--- src/rtl/alu_share_arb.sv ---
// Four-requester arbiter in front of a shared ALU with a fixed result latency of ALU_LAT cycles.
// Optional build macro ALU_SHARE_ARB_PRIO0_EN gives requester 0 strict priority over 1..3.
module alu_share_arb #(
  parameter int WIDTH   = 64,
  parameter int ALU_LAT = 1
) (
  input  logic               clk,
  input  logic               rst_n,
  input  logic [3:0]         req_valid,
  output logic [3:0]         req_ready,
  input  logic [4*WIDTH-1:0] req_opa,
  input  logic [4*WIDTH-1:0] req_opb,
  input  logic [11:0]        req_op,
  output logic [WIDTH-1:0]   alu_a,
  output logic [WIDTH-1:0]   alu_b,
  output logic [2:0]         alu_ctrl,
  input  logic [WIDTH-1:0]   alu_result,
  output logic               rsp_valid,
  output logic [1:0]         rsp_id,
  output logic [WIDTH-1:0]   rsp_data,
  input  logic               rsp_ready
);

  typedef enum logic [1:0] {IDLE = 2'd0, EXEC = 2'd1, RESP = 2'd2} state_t;

  localparam logic [2:0] LAT_M1 = 3'(ALU_LAT - 1);

  state_t           state_q;
  logic [1:0]       rr_ptr_q;
  logic [1:0]       id_q;
  logic [2:0]       cnt_q;
  logic [WIDTH-1:0] alu_a_q;
  logic [WIDTH-1:0] alu_b_q;
  logic [2:0]       alu_ctrl_q;
  logic             rsp_valid_q;
  logic [WIDTH-1:0] rsp_data_q;
  logic [1:0]       sel;
  logic [1:0]       idx;

  // Walk offsets high to low so the smallest offset from rr_ptr_q wins.
  always_comb begin
    sel = rr_ptr_q;
    idx = rr_ptr_q;
    for (int k = 3; k >= 0; k--) begin
      idx = rr_ptr_q + 2'(k);
      if (req_valid[idx]) sel = idx;
    end
`ifdef ALU_SHARE_ARB_PRIO0_EN
    if (req_valid[0]) sel = 2'd0;
`endif
  end

  // Grant is combinational and suppressed while reset is held.
  always_comb begin
    req_ready = 4'b0000;
    if (rst_n && state_q == IDLE && |req_valid) req_ready[sel] = 1'b1;
  end

  always_ff @(posedge clk or negedge rst_n) begin
    if (!rst_n) begin
      state_q     <= IDLE;
      rr_ptr_q    <= 2'd0;
      id_q        <= 2'd0;
      cnt_q       <= 3'd0;
      alu_a_q     <= '0;
      alu_b_q     <= '0;
      alu_ctrl_q  <= 3'd0;
      rsp_valid_q <= 1'b0;
      rsp_data_q  <= '0;
    end else begin
      case (state_q)
        IDLE: begin
          if (|req_valid) begin
            alu_a_q    <= req_opa[sel*WIDTH +: WIDTH];
            alu_b_q    <= req_opb[sel*WIDTH +: WIDTH];
            alu_ctrl_q <= req_op[sel*3 +: 3];
            id_q       <= sel;
            cnt_q      <= LAT_M1;
            state_q    <= EXEC;
          end
        end
        EXEC: begin
          cnt_q <= cnt_q - 3'd1;
          if (cnt_q == 3'd0) begin
            rsp_data_q  <= alu_result;
            rsp_valid_q <= 1'b1;
            cnt_q       <= 3'd0;
            alu_a_q     <= '0;
            alu_b_q     <= '0;
            alu_ctrl_q  <= 3'd0;
            state_q     <= RESP;
          end
        end
        RESP: begin
          if (rsp_ready) begin
            rsp_valid_q <= 1'b0;
            state_q     <= IDLE;
`ifdef ALU_SHARE_ARB_PRIO0_EN
            if (id_q != 2'd0) rr_ptr_q <= id_q + 2'd1;
`else
            rr_ptr_q <= id_q + 2'd1;
`endif
          end
        end
        default: state_q <= IDLE;
      endcase
    end
  end

  assign alu_a     = alu_a_q;
  assign alu_b     = alu_b_q;
  assign alu_ctrl  = alu_ctrl_q;
  assign rsp_valid = rsp_valid_q;
  assign rsp_id    = id_q;
  assign rsp_data  = rsp_data_q;

endmodule

--- config.mk ---
export PLATFORM = asap7
export DESIGN_NAME = alu_share_arb
export DESIGN_NICKNAME = d
export VERILOG_FILES = /design/src/rtl/alu_share_arb.sv
export SDC_FILE = /design/constraint.sdc
export NUM_CORES = 1
export LEC_CHECK = 0
export ABC_AREA = 1
export BUFFER_PORTS_ARGS = -buffer_cell BUFx2_ASAP7_75t_R
export CAP_MARGIN = 10
export CORE_AREA = 1 1 26.3 26.5
export CORNER = WC
export CTS_CLUSTER_SIZE = 40
export DETAILED_ROUTE_END_ITERATION = 10
export DIE_AREA = 0 0 27.3 27.5
export PLACE_DENSITY = 0.65
export SKIP_LAST_GASP = 1
export SLEW_MARGIN = 40
export SYNTH_ARGS = -nofsm -noshare
export SYNTH_HDL_FRONTEND = slang
export SYNTH_SLANG_ARGS = --single-unit
--- constraint.sdc ---
# times in ps, capacitances in fF
create_clock -name clk -period 1010 [get_ports clk]
set_input_delay 101 -clock clk [delete_from_list [all_inputs] [get_ports clk]]
set_output_delay 101 -clock clk [all_outputs]
set_load 5 [all_outputs]
# Word level (Yosys, flattened, before mapping)
# Cells that the tools add are included.
[totals]
register_bits = 205
out_inout_bits = 202
word_cells = 77
[op_classes]
add_sub_neg = 5
multipliers = 1
magnitude_cmp = 6
eq_ne = 5
n_shift = 3
muxes = 33
reduce_logical = 15
[ops]
columns = ["op", "count"]
rows = [
  ["256-bit by 9-bit variable part select with 64-bit output", 2],
  ["64-bit case mux with 2 select lines", 2],
  ["64-bit 2-to-1 mux", 3],
  ["2-bit by 3-bit < comparator with 1-bit output (second input constant)", 5],
  ["2-bit 2-to-1 mux", 7],
  ["3-bit 2-to-1 mux", 4],
  ["3-bit case mux with 2 select lines", 2],
  ["12-bit by 5-bit variable part select with 3-bit output", 1],
  ["3-bit AND reduction", 3],
  ["1-bit binary-select mux with 2-bit select", 4],
  ["2-bit AND reduction", 4],
  ["1-bit 2-to-1 mux", 7],
  ["2-bit case mux with 3 select lines", 1],
  ["2-bit by 1-bit adder with 2-bit output (second input constant)", 2],
  ["2-bit adder (second input constant)", 2],
  ["2-bit by 2-bit multiplier with 4-bit output (second input constant)", 1],
  ["4-bit 2-to-1 mux", 1],
  ["2-bit inequality test (second input constant)", 2],
  ["2-bit nonzero test", 2],
  ["4-bit OR reduction", 1],
  ["1-bit logical AND", 3],
  ["3-bit logical NOT", 1],
  ["3-bit by 1-bit subtractor with 3-bit output (second input constant)", 1],
  ["1-bit demux with 2-bit select", 1],
  ["other kinds (6)", 6],
]

# Longest topological paths before layout
# Gate-level depths: netlist of run 1.
[depth]
depth_word = 12
depth_mapped = 14
mapped_depth_nobuf = 11

# Least setup slack after synthesis of run 1
# No wires, ideal clock.
[synth_path]
path_kind = "reg2out"
startpoint = "reg rr_ptr_q[0]"
endpoint = "out req_ready[1]"
arrival_ps = 513.7
slack_ps = 395.3
stages_incl_launch_ff = 12
n_path_buf = 3
cell_sequence = "DFFASRHQNx1 > BUFx6f > XOR2x2 > OAI21x1 > NAND2x1 > AOI21x1 > OAI21x1 > BUFx3 > BUFx6f > NAND2x1 > INVx1 > AND4x1"
[synth_between]
elab_chain_cells = 12
word_cells_on_any_way = 21
[synth_rtl]
columns = ["element", "line", "text"]
rows = [
  ["from (decl)", "29", "logic [1:0] rr_ptr_q;"],
  ["from (signal assigned)", "101", "rr_ptr_q <= id_q + 2'd1;"],
  ["2-bit adder", "45", "idx = rr_ptr_q + 2'(k);"],
  ["1-bit binary-select mux with 2-bit select", "46", "if (req_valid[idx]) sel = idx;"],
  ["1-bit 2-to-1 mux (implied by the code)", "46", ""],
  ["2-bit 2-to-1 mux (3 in a row)", "46", ""],
  ["2-bit 2-to-1 mux *", "46", ""],
  ["2-bit by 3-bit < comparator with 1-bit output (implied by the code) / 2-bit by 1-bit greater-or-equal comparator with 1-bit output (equally long branches)", "56", "if (rst_n && state_q == IDLE && |req_valid) req_ready[sel] = 1'b1;"],
  ["1-bit logical AND (implied by the code)", "56", ""],
  ["1-bit 2-to-1 mux (implied by the code)", "56", ""],
  ["1-bit demux with 2-bit select *", "56", ""],
  ["4-bit 2-to-1 mux *", "56", ""],
  ["to (decl)", "10", "output logic [3:0] req_ready,"],
]
# Every way passes the cells marked *; elsewhere a longest branch is shown, timed or not. The select of a mux whose other input is x is not followed.

# Worst setup path after layout of run 1
[layout_path]
startpoint = "reg rr_ptr_q[0]"
endpoint = "out req_ready[3]"
# Same word-level chain as after synthesis.

==> flow_metrics.py, run 1 <==
metrics = {
    "floorplanning": {
        "fp.dieH_um": 27.5,
        "die_area_sq_um": 751,
        "rows": 94,
        "die_w_um": 27.3,
        "io_pins": 797,
        "core_area_sq_um": 641,
        "initial_core_util": 0.410,
    },
    "setup_path": {
        "worst-setup-path-type": "reg2out",
        "reg2reg_slack_ps": 181,
        "r2r-start": "rr_ptr_q[0]",
        "path_max_fanout": 22,
        "timing.rr.end": "alu_a[63]",
        "worst_setup_path_start_kind": "flop",
        "cp.arrival_ps": 845,
        "reg2reg_depth": 17,
        "worstPathRequired_ps": 909,
        "crit_path_end_kind": "output pin",
    },
    "sta": {
        "hold_slack_ps": 8.91,
        "report.final.hold_viol_count": 0,
        "tns_ps": 0,
        "fmax_mhz": 1060,
        "layout_min_cycle_time_ps": 946,
        "tightest_slew_ps": 185,
        "slew_headroom": 0.422,
        "rsz0062_at_grt": "false",
        "clock_skew_ps": 14.3,
        "setup_viol": 0,
        "fin_crit_sh": 0.937,
        "slew_viol_final": 0,
    },
    "synthesis": {
        "yosysTopAreaCell": "DFFASRHQNx1",
        "dominantRegCellSynth": "DFFASRHQNx1",
        "ys_warn_count": 1,
        "seq_area_frac_synth": 0.296,
        "syn_area_sq_um": 263,
        "synth_cell_type_count": 25,
        "syn_area_per_cell_sq_um": 0.132,
        "syn_inst": 1992,
        "ys_ff_latch": 205,
        "async_flop_share": 1.00,
        "yosys-top-cells-area": "DFFASRHQNx1, OAI21x1, NAND3x1, AOI21x1, NOR2x1",
        "synth_top_area_share": 0.296,
    },
    "cells_and_area": {
        "mostFrequentLayoutCells": "BUFx2, OAI21x1, AOI21x1",
        "nNetsFinal": 3520,
        "drive_gt1_frac": 0.322,
        "areaGrowthSynthToFinish_pct": 31.9,
        "antennaDiodeCount": 0,
        "register_area_sq_um": 77.7,
        "fin_area_sq_um": 347,
        "multi_input_area_sq_um": 160,
        "nFillCells": 3426,
        "final_common_cell": "BUFx2",
    },
    "routing": {
        "wl_m2_mm": 2.78,
        "drc": 0,
        "wl_m3_mm": 3.66,
        "ant_nets": 0,
        "drt-total-wl_mm": 8.38,
        "dr_wl_m4_mm": 1.43,
        "vias_per_cell": 7.08,
        "first_pass_iters": 4,
        "drt-initial-drc-count": 376,
        "vias": 22400,
        "routedWlPerCell_um": 2.64,
    },
    "clock_tree": {
        "cts_setup_buffers": 0,
        "numCtsBuffers": 15,
        "cts_sinks": 205,
        "htree_levels": 1,
        "root_buffer": "BUFx8",
        "ctsResizeCount": 0,
        "cts_tree": "built",
        "clkLatencyLatePin_ps": 124,
        "cts.path.max_buffers": 3,
        "clk_pin_slew_worst_paths_ps": 23,
    },
    "flow_run": {
        "drv_cap": 0,
    },
    "run_status": {
        "status": "complete, no violations",
    },
    "grt": {
        "groute.usage.overall": 0.130,
        "grt_pass1_vias": 21400,
        "grt_pass1_wl_mm": 12.4,
        "grt_max_degree": 56,
        "globalRoute.totalOverflow": 0,
    },
    "hold_path": {
        "worstHoldEndpoint": "rsp_data[56]",
        "min_from": "alu_result[56]",
        "hp-class": "in2reg",
        "holdPathStages": 2,
    },
    "placed_design": {
        "dpl_cell_area_sq_um": 334,
        "dp_hpwl_mm": 6.78,
        "gp_congestion": 0.621,
        "io_buffers": 796,
    },
}
[Yosys cell counts, types with 2 or more instances]
master,n
OAI21x1,403
AOI21x1,267
NAND3x1,262
INVx1,217
NOR2x1,208
DFFASRHQNx1,205
NAND2x1,143
BUFx2,135
AO21x1,73
BUFx3,31
BUFx6f,13
BUFx4f,12
AND2x2,5
AND4x1,4
AND3x1,3
XOR2x2,2
[worst max-delay path: stages, from the launching register on]
cell and delay (ps):
DFFASRHQNx1 92, BUFx3 45, BUFx3 42, INVx1 44, NAND2x1 42, NAND2x1 22, NAND2x1 27, OAI21x1 51
NOR2x1 23, AO21x2 57, BUFx6f 54, BUFx16f 47, BUFx16f 49, AND4x1 52, BUFx2 47
[area by class of cell]
class | instances | area share
Clock buffer | 20 | 0.0153
Clock inverter | 5 | 0.00143
Inverter | 218 | 0.0281
Multi-Input combinational cell | 1377 | 0.461
Sequential cell | 205 | 0.224
Tap cell | 236 | 0.0199
Tie cell | 205 | 0.0259
Timing Repair Buffer | 903 | 0.225
[sequential cells by signal, summed over array words and instances, names as in the netlist]
register and flops:
rsp_id 2, alu_a 64, alu_b 64, rsp_valid 1
cnt_q 3, rsp_data 64, rr_ptr_q 2, state_q 2
alu_ctrl 3
[layer usage]
layer  GRT usage  share of wire  vias up
M5        0.0438          0.062        8
M2         0.290           0.33    11900
M7             0              0        -
M3         0.237           0.44     1808
M1             -              -     8258
M4        0.0737           0.17      437
M6             0        0.00012        2
[how the worst max path moves through the flow]
stage,endpoint,from
6_report,req_ready[3],rr_ptr_q[0]
5_1_grt,req_ready[2],rr_ptr_q[0]
4_1_cts,req_ready[2],rr_ptr_q[0]
3_5_place_dp,alu_b[52],rr_ptr_q[0]
3_3_place_gp,alu_b[56],rr_ptr_q[0]
2_1_floorplan,req_ready[1],rr_ptr_q[0]
[cells by family after synthesis]
family	share of synthesized area
AO/OA/AOI/OAI	0.323
XOR/XNOR	0.00183
buffers and inverters	0.0967
flip-flops	0.296
other	0.000166
AND/OR/NAND/NOR	0.283
[stage by stage]
stage	worst slack [ps]	utilization	instances
6_report	63.7	0.541	3169
2_1_floorplan	395	-	2196
5_1_grt	33.2	0.541	3169
3_5_place_dp	167	0.520	3115
3_3_place_gp	182	0.509	3091
4_1_cts	27.7	0.529	3141
[what timing repair did]
action                                 CTS  global route
setup endpoints to repair                0             0
hold buffers                             1             1
endpoints found under the hold margin   41             4
Power of run 1 is not shown: default switching activity piles up to over one toggle a cycle in this logic, so the estimate is an artifact.
==> run 2: changes to the inputs <==
--- a/config.mk
+++ b/config.mk
@@ -5,15 +5,15 @@
 export SDC_FILE = /design/constraint.sdc
 export NUM_CORES = 1
 export LEC_CHECK = 0
-export ABC_AREA = 1
+export ABC_AREA = 0
 export BUFFER_PORTS_ARGS = -buffer_cell BUFx2_ASAP7_75t_R
 export CAP_MARGIN = 10
-export CORE_AREA = 1 1 26.3 26.5
+export CORE_AREA = 1 1 26 26.2
 export CORNER = WC
 export CTS_CLUSTER_SIZE = 40
 export DETAILED_ROUTE_END_ITERATION = 10
-export DIE_AREA = 0 0 27.3 27.5
-export PLACE_DENSITY = 0.65
+export DIE_AREA = 0 0 27 27.2
+export PLACE_DENSITY = 0.5
 export SKIP_LAST_GASP = 1
 export SLEW_MARGIN = 40
 export SYNTH_ARGS = -nofsm -noshare
==> flow_metrics.py, run 2 <==
metrics = {
    "cells_and_area": {
        "drive_gt1_frac": 0.462,
        "stdcell_count": 2277,
        "nNetsFinal": 2680,
        "antennaDiodeCount": 0,
        "utilization": 0.392,
        "final_common_cell": "BUFx2",
        "areaGrowthSynthToFinish_pct": 46.3,
        "mostFrequentLayoutCells": "BUFx2, AO32x1, INVx1",
        "nFillCells": 3185,
        "fin_area_sq_um": 245,
    },
    "synthesis": {
        "seq_area_frac_synth": 0.464,
        "yosysTopAreaCell": "DFFASRHQNx1",
        "synth_top_area_share": 0.464,
        "synth_cell_type_count": 29,
        "yosys-top-cells-area": "DFFASRHQNx1, AO32x1, AO221x1, INVx1, BUFx2",
        "yosysMostFrequentCell": "AO32x1",
        "ys_ff_latch": 205,
        "syn_area_sq_um": 168,
        "syn_area_per_cell_sq_um": 0.146,
        "ys_warn_count": 1,
        "dominantRegCellSynth": "DFFASRHQNx1",
        "async_flop_share": 1.00,
        "syn_inst": 1147,
        "ys_top_cells_by_count": "AO32x1, INVx1, DFFASRHQNx1, AO221x1, BUFx2",
    },
    "sta": {
        "fmax_mhz": 1440,
        "fin_crit_sh": 0.687,
        "tightest_slew_ps": 180,
        "setup_viol": 0,
        "slew_viol_final": 0,
        "report.final.hold_viol_count": 0,
        "slew_headroom": 0.436,
        "layout_min_cycle_time_ps": 694,
        "tns_ps": 0,
        "clock_skew_ps": 10.2,
        "rsz0062_at_grt": "false",
    },
    "floorplanning": {
        "initial_core_util": 0.268,
        "die_area_sq_um": 734,
        "fp.dieH_um": 27.2,
        "rows": 93,
        "io_pins": 797,
        "die_w_um": 27,
        "core_area_sq_um": 626,
    },
    "clock_tree": {
        "numCtsBuffers": 15,
        "cts_setup_buffers": 0,
        "cts.path.max_buffers": 3,
        "htree_levels": 1,
        "clk_pin_slew_worst_paths_ps": 21,
        "cts_tree": "built",
        "cts_hold_buf": 1,
        "root_buffer": "BUFx8",
        "clkLatencyLatePin_ps": 119,
        "ctsResizeCount": 0,
        "cts_sinks": 205,
    },
    "setup_path": {
        "path_max_fanout": 32,
        "cp.arrival_ps": 775,
        "worst-setup-path-type": "reg2reg",
        "crit_path_end_kind": "flop",
        "worstPathRequired_ps": 1091,
        "worst_setup_path_start_kind": "flop",
    },
    "routing": {
        "vias_per_cell": 7.78,
        "first_pass_iters": 5,
        "ant_nets": 0,
        "vias": 17700,
        "drt-total-wl_mm": 7.15,
        "routedWlPerCell_um": 3.14,
        "drc": 0,
        "drt-initial-drc-count": 610,
    },
    "grt": {
        "globalRoute.totalOverflow": 0,
        "grt_max_degree": 80,
        "groute.usage.overall": 0.110,
        "grt_pass1_wl_mm": 10.0,
        "grt_pass1_vias": 16300,
    },
    "placed_design": {
        "dp_hpwl_mm": 5.53,
        "gp_congestion": 0.604,
        "io_buffers": 796,
        "dpl_cell_area_sq_um": 235,
        "dpl.cell_count": 2234,
    },
    "hold_path": {
        "hp-class": "in2async",
    },
    "pwr": {
        "ir_worst_vdd_uv": 1280,
        "leakagePower_nw": 2440,
        "powerDensity_nw_per_um2": 5310,
    },
    "run_status": {
        "status": "complete, no violations",
    },
    "flow_run": {
        "drv_cap": 0,
    },
}
-- run 2: final timing paths --
| kind | startpoint | to | slack [ps] | cells after the start |
|---|---|---|---|---|
| max | rr_ptr_q[0] | alu_a[38] | 316 | 10 |
| min | rst_n | alu_b[14] | 10 | 2 |
| max reg2reg | rr_ptr_q[0] | alu_a[38] | 316 | 10 |
| min reg2reg | rsp_id[1] | rsp_id[1] | 95 | 1 |
| max in group asynchronous | rst_n | rsp_data[12] | 770 | 5 |
| min in group clk | rsp_ready | state_q[1] | 15 | 3 |
-- run 2: critical path, stage by stage (launching register included) --
cell and delay, ps:
DFFASRHQNx1 99, BUFx3 48, BUFx6f 35, AOI21x1 17, AO21x1 35, AO32x2 114, BUFx3 74, BUFx10 49
BUFx12 47, AO32x1 65, AO221x1 51
-- run 2: layer usage --
metal | GRT usage | vias up | routed length (um)
M7 | 0 | - | 0
M6 | 0 | 0 | 4
M5 | 0.0727 | 6 | 818
M4 | 0.0624 | 549 | 1120
M3 | 0.186 | 1780 | 2840
M2 | 0.231 | 9292 | 2360
M1 | - | 6091 | -
-- run 2: kinds of logic (layout without fill, tap and decap cells) --
group / count (synthesis) / after routing / synth area share
flops: 205 / 205 / 0.464
xor+xnor: 1 / 1 / 0.000957
buf+inv: 345 / 1085 / 0.126
simple gates: 103 / 103 / 0.0554
compound gates: 492 / 492 / 0.354
other cells: 1 / 205 / 0.000261
-- run 2: through the flow --
| stage | hold slack [ps] | power, W | worst slack (ps) |
|---|---|---|---|
| 5_1_grt | 1.01 | 0.00135 | 288 |
| 6_report | 9.61 | 0.00130 | 316 |
| 4_1_cts | 4.17 | 0.00128 | 320 |
| 3_5_place_dp | 97.2 | 0.00111 | 321 |
| 2_1_floorplan | 72.8 | 0.000920 | 464 |
| 3_3_place_gp | 96.2 | 0.00109 | 318 |
-- run 2: report_power, final --
part | internal (W) | switching [W]
Sequential | 0.000309 | 0.0000275
Clock | 0.0000883 | 0.0000710
Combinational | 0.000347 | 0.000456
Total | 0.000744 | 0.000555
-- run 2: final cells by class --
class / count / area, sq um / area share
tap: 186 / 5.42 / 0.0221
tie: 205 / 8.97 / 0.0366
clock inverter: 2 / 0.452 / 0.00184
timing repair buffer: 853 / 69.3 / 0.283
inverter: 209 / 9.14 / 0.0373
multi-input combinational: 596 / 68.9 / 0.281
clock buffer: 21 / 5.41 / 0.0221
sequential: 205 / 77.7 / 0.317
Note: power is estimated with default switching activity, not from simulation.
==> run 3: changes to the inputs <==
--- a/config.mk
+++ b/config.mk
@@ -5,15 +5,15 @@
 export SDC_FILE = /design/constraint.sdc
 export NUM_CORES = 1
 export LEC_CHECK = 0
-export ABC_AREA = 0
+export ABC_AREA = 1
 export BUFFER_PORTS_ARGS = -buffer_cell BUFx2_ASAP7_75t_R
 export CAP_MARGIN = 10
-export CORE_AREA = 1 1 26 26.2
+export CORE_AREA = 1 1 26.2 26.4
 export CORNER = WC
 export CTS_CLUSTER_SIZE = 40
 export DETAILED_ROUTE_END_ITERATION = 10
-export DIE_AREA = 0 0 27 27.2
-export PLACE_DENSITY = 0.5
+export DIE_AREA = 0 0 27.2 27.4
+export PLACE_DENSITY = 0.69
 export SKIP_LAST_GASP = 1
 export SLEW_MARGIN = 40
 export SYNTH_ARGS = -nofsm -noshare
==> constraint.sdc (replaced) <==
# times in ps, capacitances in fF
create_clock -name clk -period 585 [get_ports clk]
set_input_delay 58.5 -clock clk [delete_from_list [all_inputs] [get_ports clk]]
set_output_delay 58.5 -clock clk [all_outputs]
set_load 5 [all_outputs]
==> flow_metrics.py, run 3 (synthesized netlist as in run 1, its figures left out) <==
metrics = {
    "sta": {
        "fin_crit_sh": 1.09,
        "setup_viol": 135,
        "slew_headroom": 0.451,
        "hold_slack_ps": 2.04,
        "clock_skew_ps": 7.99,
        "report.final.hold_viol_count": 0,
        "fmax_mhz": 1570,
        "slew_viol_final": 0,
        "rsz0062_at_grt": "true",
        "layout_setup_ws_ps": -53.1,
        "tightest_slew_ps": 176,
        "layout_min_cycle_time_ps": 638,
    },
    "routing": {
        "routed.top_layer": "M7",
        "drt-initial-drc-count": 370,
        "wl_m2_mm": 2.89,
        "drc": 0,
        "routedWlPerCell_um": 2.52,
        "ant_nets": 0,
        "vias": 25700,
        "vias_per_cell": 6.96,
        "dr_wl_m4_mm": 1.62,
        "wl_m3_mm": 4.27,
        "drt-total-wl_mm": 9.30,
        "first_pass_iters": 7,
    },
    "floorplanning": {
        "core_area_sq_um": 632,
        "initial_core_util": 0.416,
        "io_pins": 797,
        "die_area_sq_um": 745,
        "die_w_um": 27.2,
        "fp.dieH_um": 27.4,
        "rows": 93,
    },
    "setup_path": {
        "worst_setup_path_start_kind": "flop",
        "worstPathRequired_ps": 527,
        "crit_path_end_kind": "output pin",
        "worst-setup-path-type": "reg2out",
        "path_max_fanout": 8,
        "cp.arrival_ps": 580,
    },
    "grt": {
        "globalRoute.totalOverflow": 0,
        "grt_max_degree": 58,
        "grt_pass1_wl_mm": 13.5,
        "groute.usage.overall": 0.142,
        "grt_pass1_vias": 24100,
    },
    "clock_tree": {
        "cts_tree": "built",
        "clk_pin_slew_worst_paths_ps": 23,
        "cts.path.max_buffers": 3,
        "root_buffer": "BUFx8",
        "cts_sinks": 205,
        "numCtsBuffers": 15,
        "htree_levels": 1,
        "clkLatencyLatePin_ps": 117,
    },
    "flow_run": {
        "drv_cap": 0,
    },
    "cells_and_area": {
        "stdcell_count": 3694,
        "areaGrowthSynthToFinish_pct": 52.4,
        "antennaDiodeCount": 0,
        "drive_gt1_frac": 0.427,
        "final_common_cell": "BUFx2",
        "nNetsFinal": 4048,
        "mostFrequentLayoutCells": "BUFx2, OAI21x1, AOI21x1",
    },
    "placed_design": {
        "dpl.cell_count": 3195,
        "dp_hpwl_mm": 6.90,
        "gp_congestion": 0.597,
        "io_buffers": 796,
    },
    "hold_path": {
        "hp-class": "in2reg",
    },
    "run_status": {
        "violations": "negative setup slack",
        "status": "finished, violations left",
    },
}
## run 3: changes by cell type in the layout (fill, tap and decap cells not counted), sizes merged, moves of 7 or more
cell	change
AND2	-67
AO221	-132
AO32	-262
AOI21	+262
BUF	+575
INV	+13
NAND2	+136
NAND3	+260
NOR2	+206
OA21	-7
OAI21	+403
## run 3: critical path, stage by stage (launching register included)
cell and delay (ps):
DFFASRHQNx1 99, BUFx6f 43, XOR2x2 61, OAI21x1 25
NAND2x1 30, AOI21x1 23, OAI21x1 29, BUFx6f 34
NAND2x2 16, INVx2 17, AND4x1 42, BUFx3 39
## run 3: timing repair
item,in CTS,in global routing
pin swaps,10,72
setup buffers,27,47
endpoints found under the hold margin,223,2
hold buffers,361,2
setup endpoints to repair,118,135
gates cloned,14,21
## run 3: final timing paths
check	start	endpoint	slack (ps)	depth (start not counted)
worst max register to register	rr_ptr_q[0]	alu_b[55]	-49	16
worst min register to register	cnt_q[1]	cnt_q[1]	101	2
worst min-delay path	req_opb[48]	alu_b[48]	2	5
max in group asynchronous	rst_n	rsp_data[22]	457	5
worst max-delay path	rr_ptr_q[0]	req_ready[1]	-53	11
min in group asynchronous	rst_n	alu_b[53]	6	3
## run 3: layer usage
metal  vias to the layer above  global-route usage
M7                           -            0.000445
M6                           2             0.00134
M5                           8              0.0453
M4                         443              0.0669
M3                        2425               0.271
M2                       13500               0.313
M1                        9313                   -
## run 3: through the flow
stage	TNS (ps)	setup slack (ps)	cell area, sq um	utilization
after floorplan	0	12.8	272	-
after global placement	-21.8	-5.62	339	0.537
after detailed placement	-305	-10.9	340	0.538
after CTS	-235	-58.0	385	0.609
after global routing	-6853	-77.4	401	0.634
final	-4596	-53.1	401	0.634
## run 3: area by class of cell
class / instances / area (sq um)
Multi-Input combinational cell: 1377 / 160
Tie cell: 205 / 8.97
Inverter: 218 / 9.80
Fill cell: 2765 / 231
Timing Repair inverter: 1 / 0.146
Timing Repair Buffer: 1430 / 131
Clock buffer: 19 / 5.13
Clock inverter: 6 / 1.15
Sequential cell: 205 / 77.7
Tap cell: 233 / 6.79
Power of run 3 is left out for the same reason.
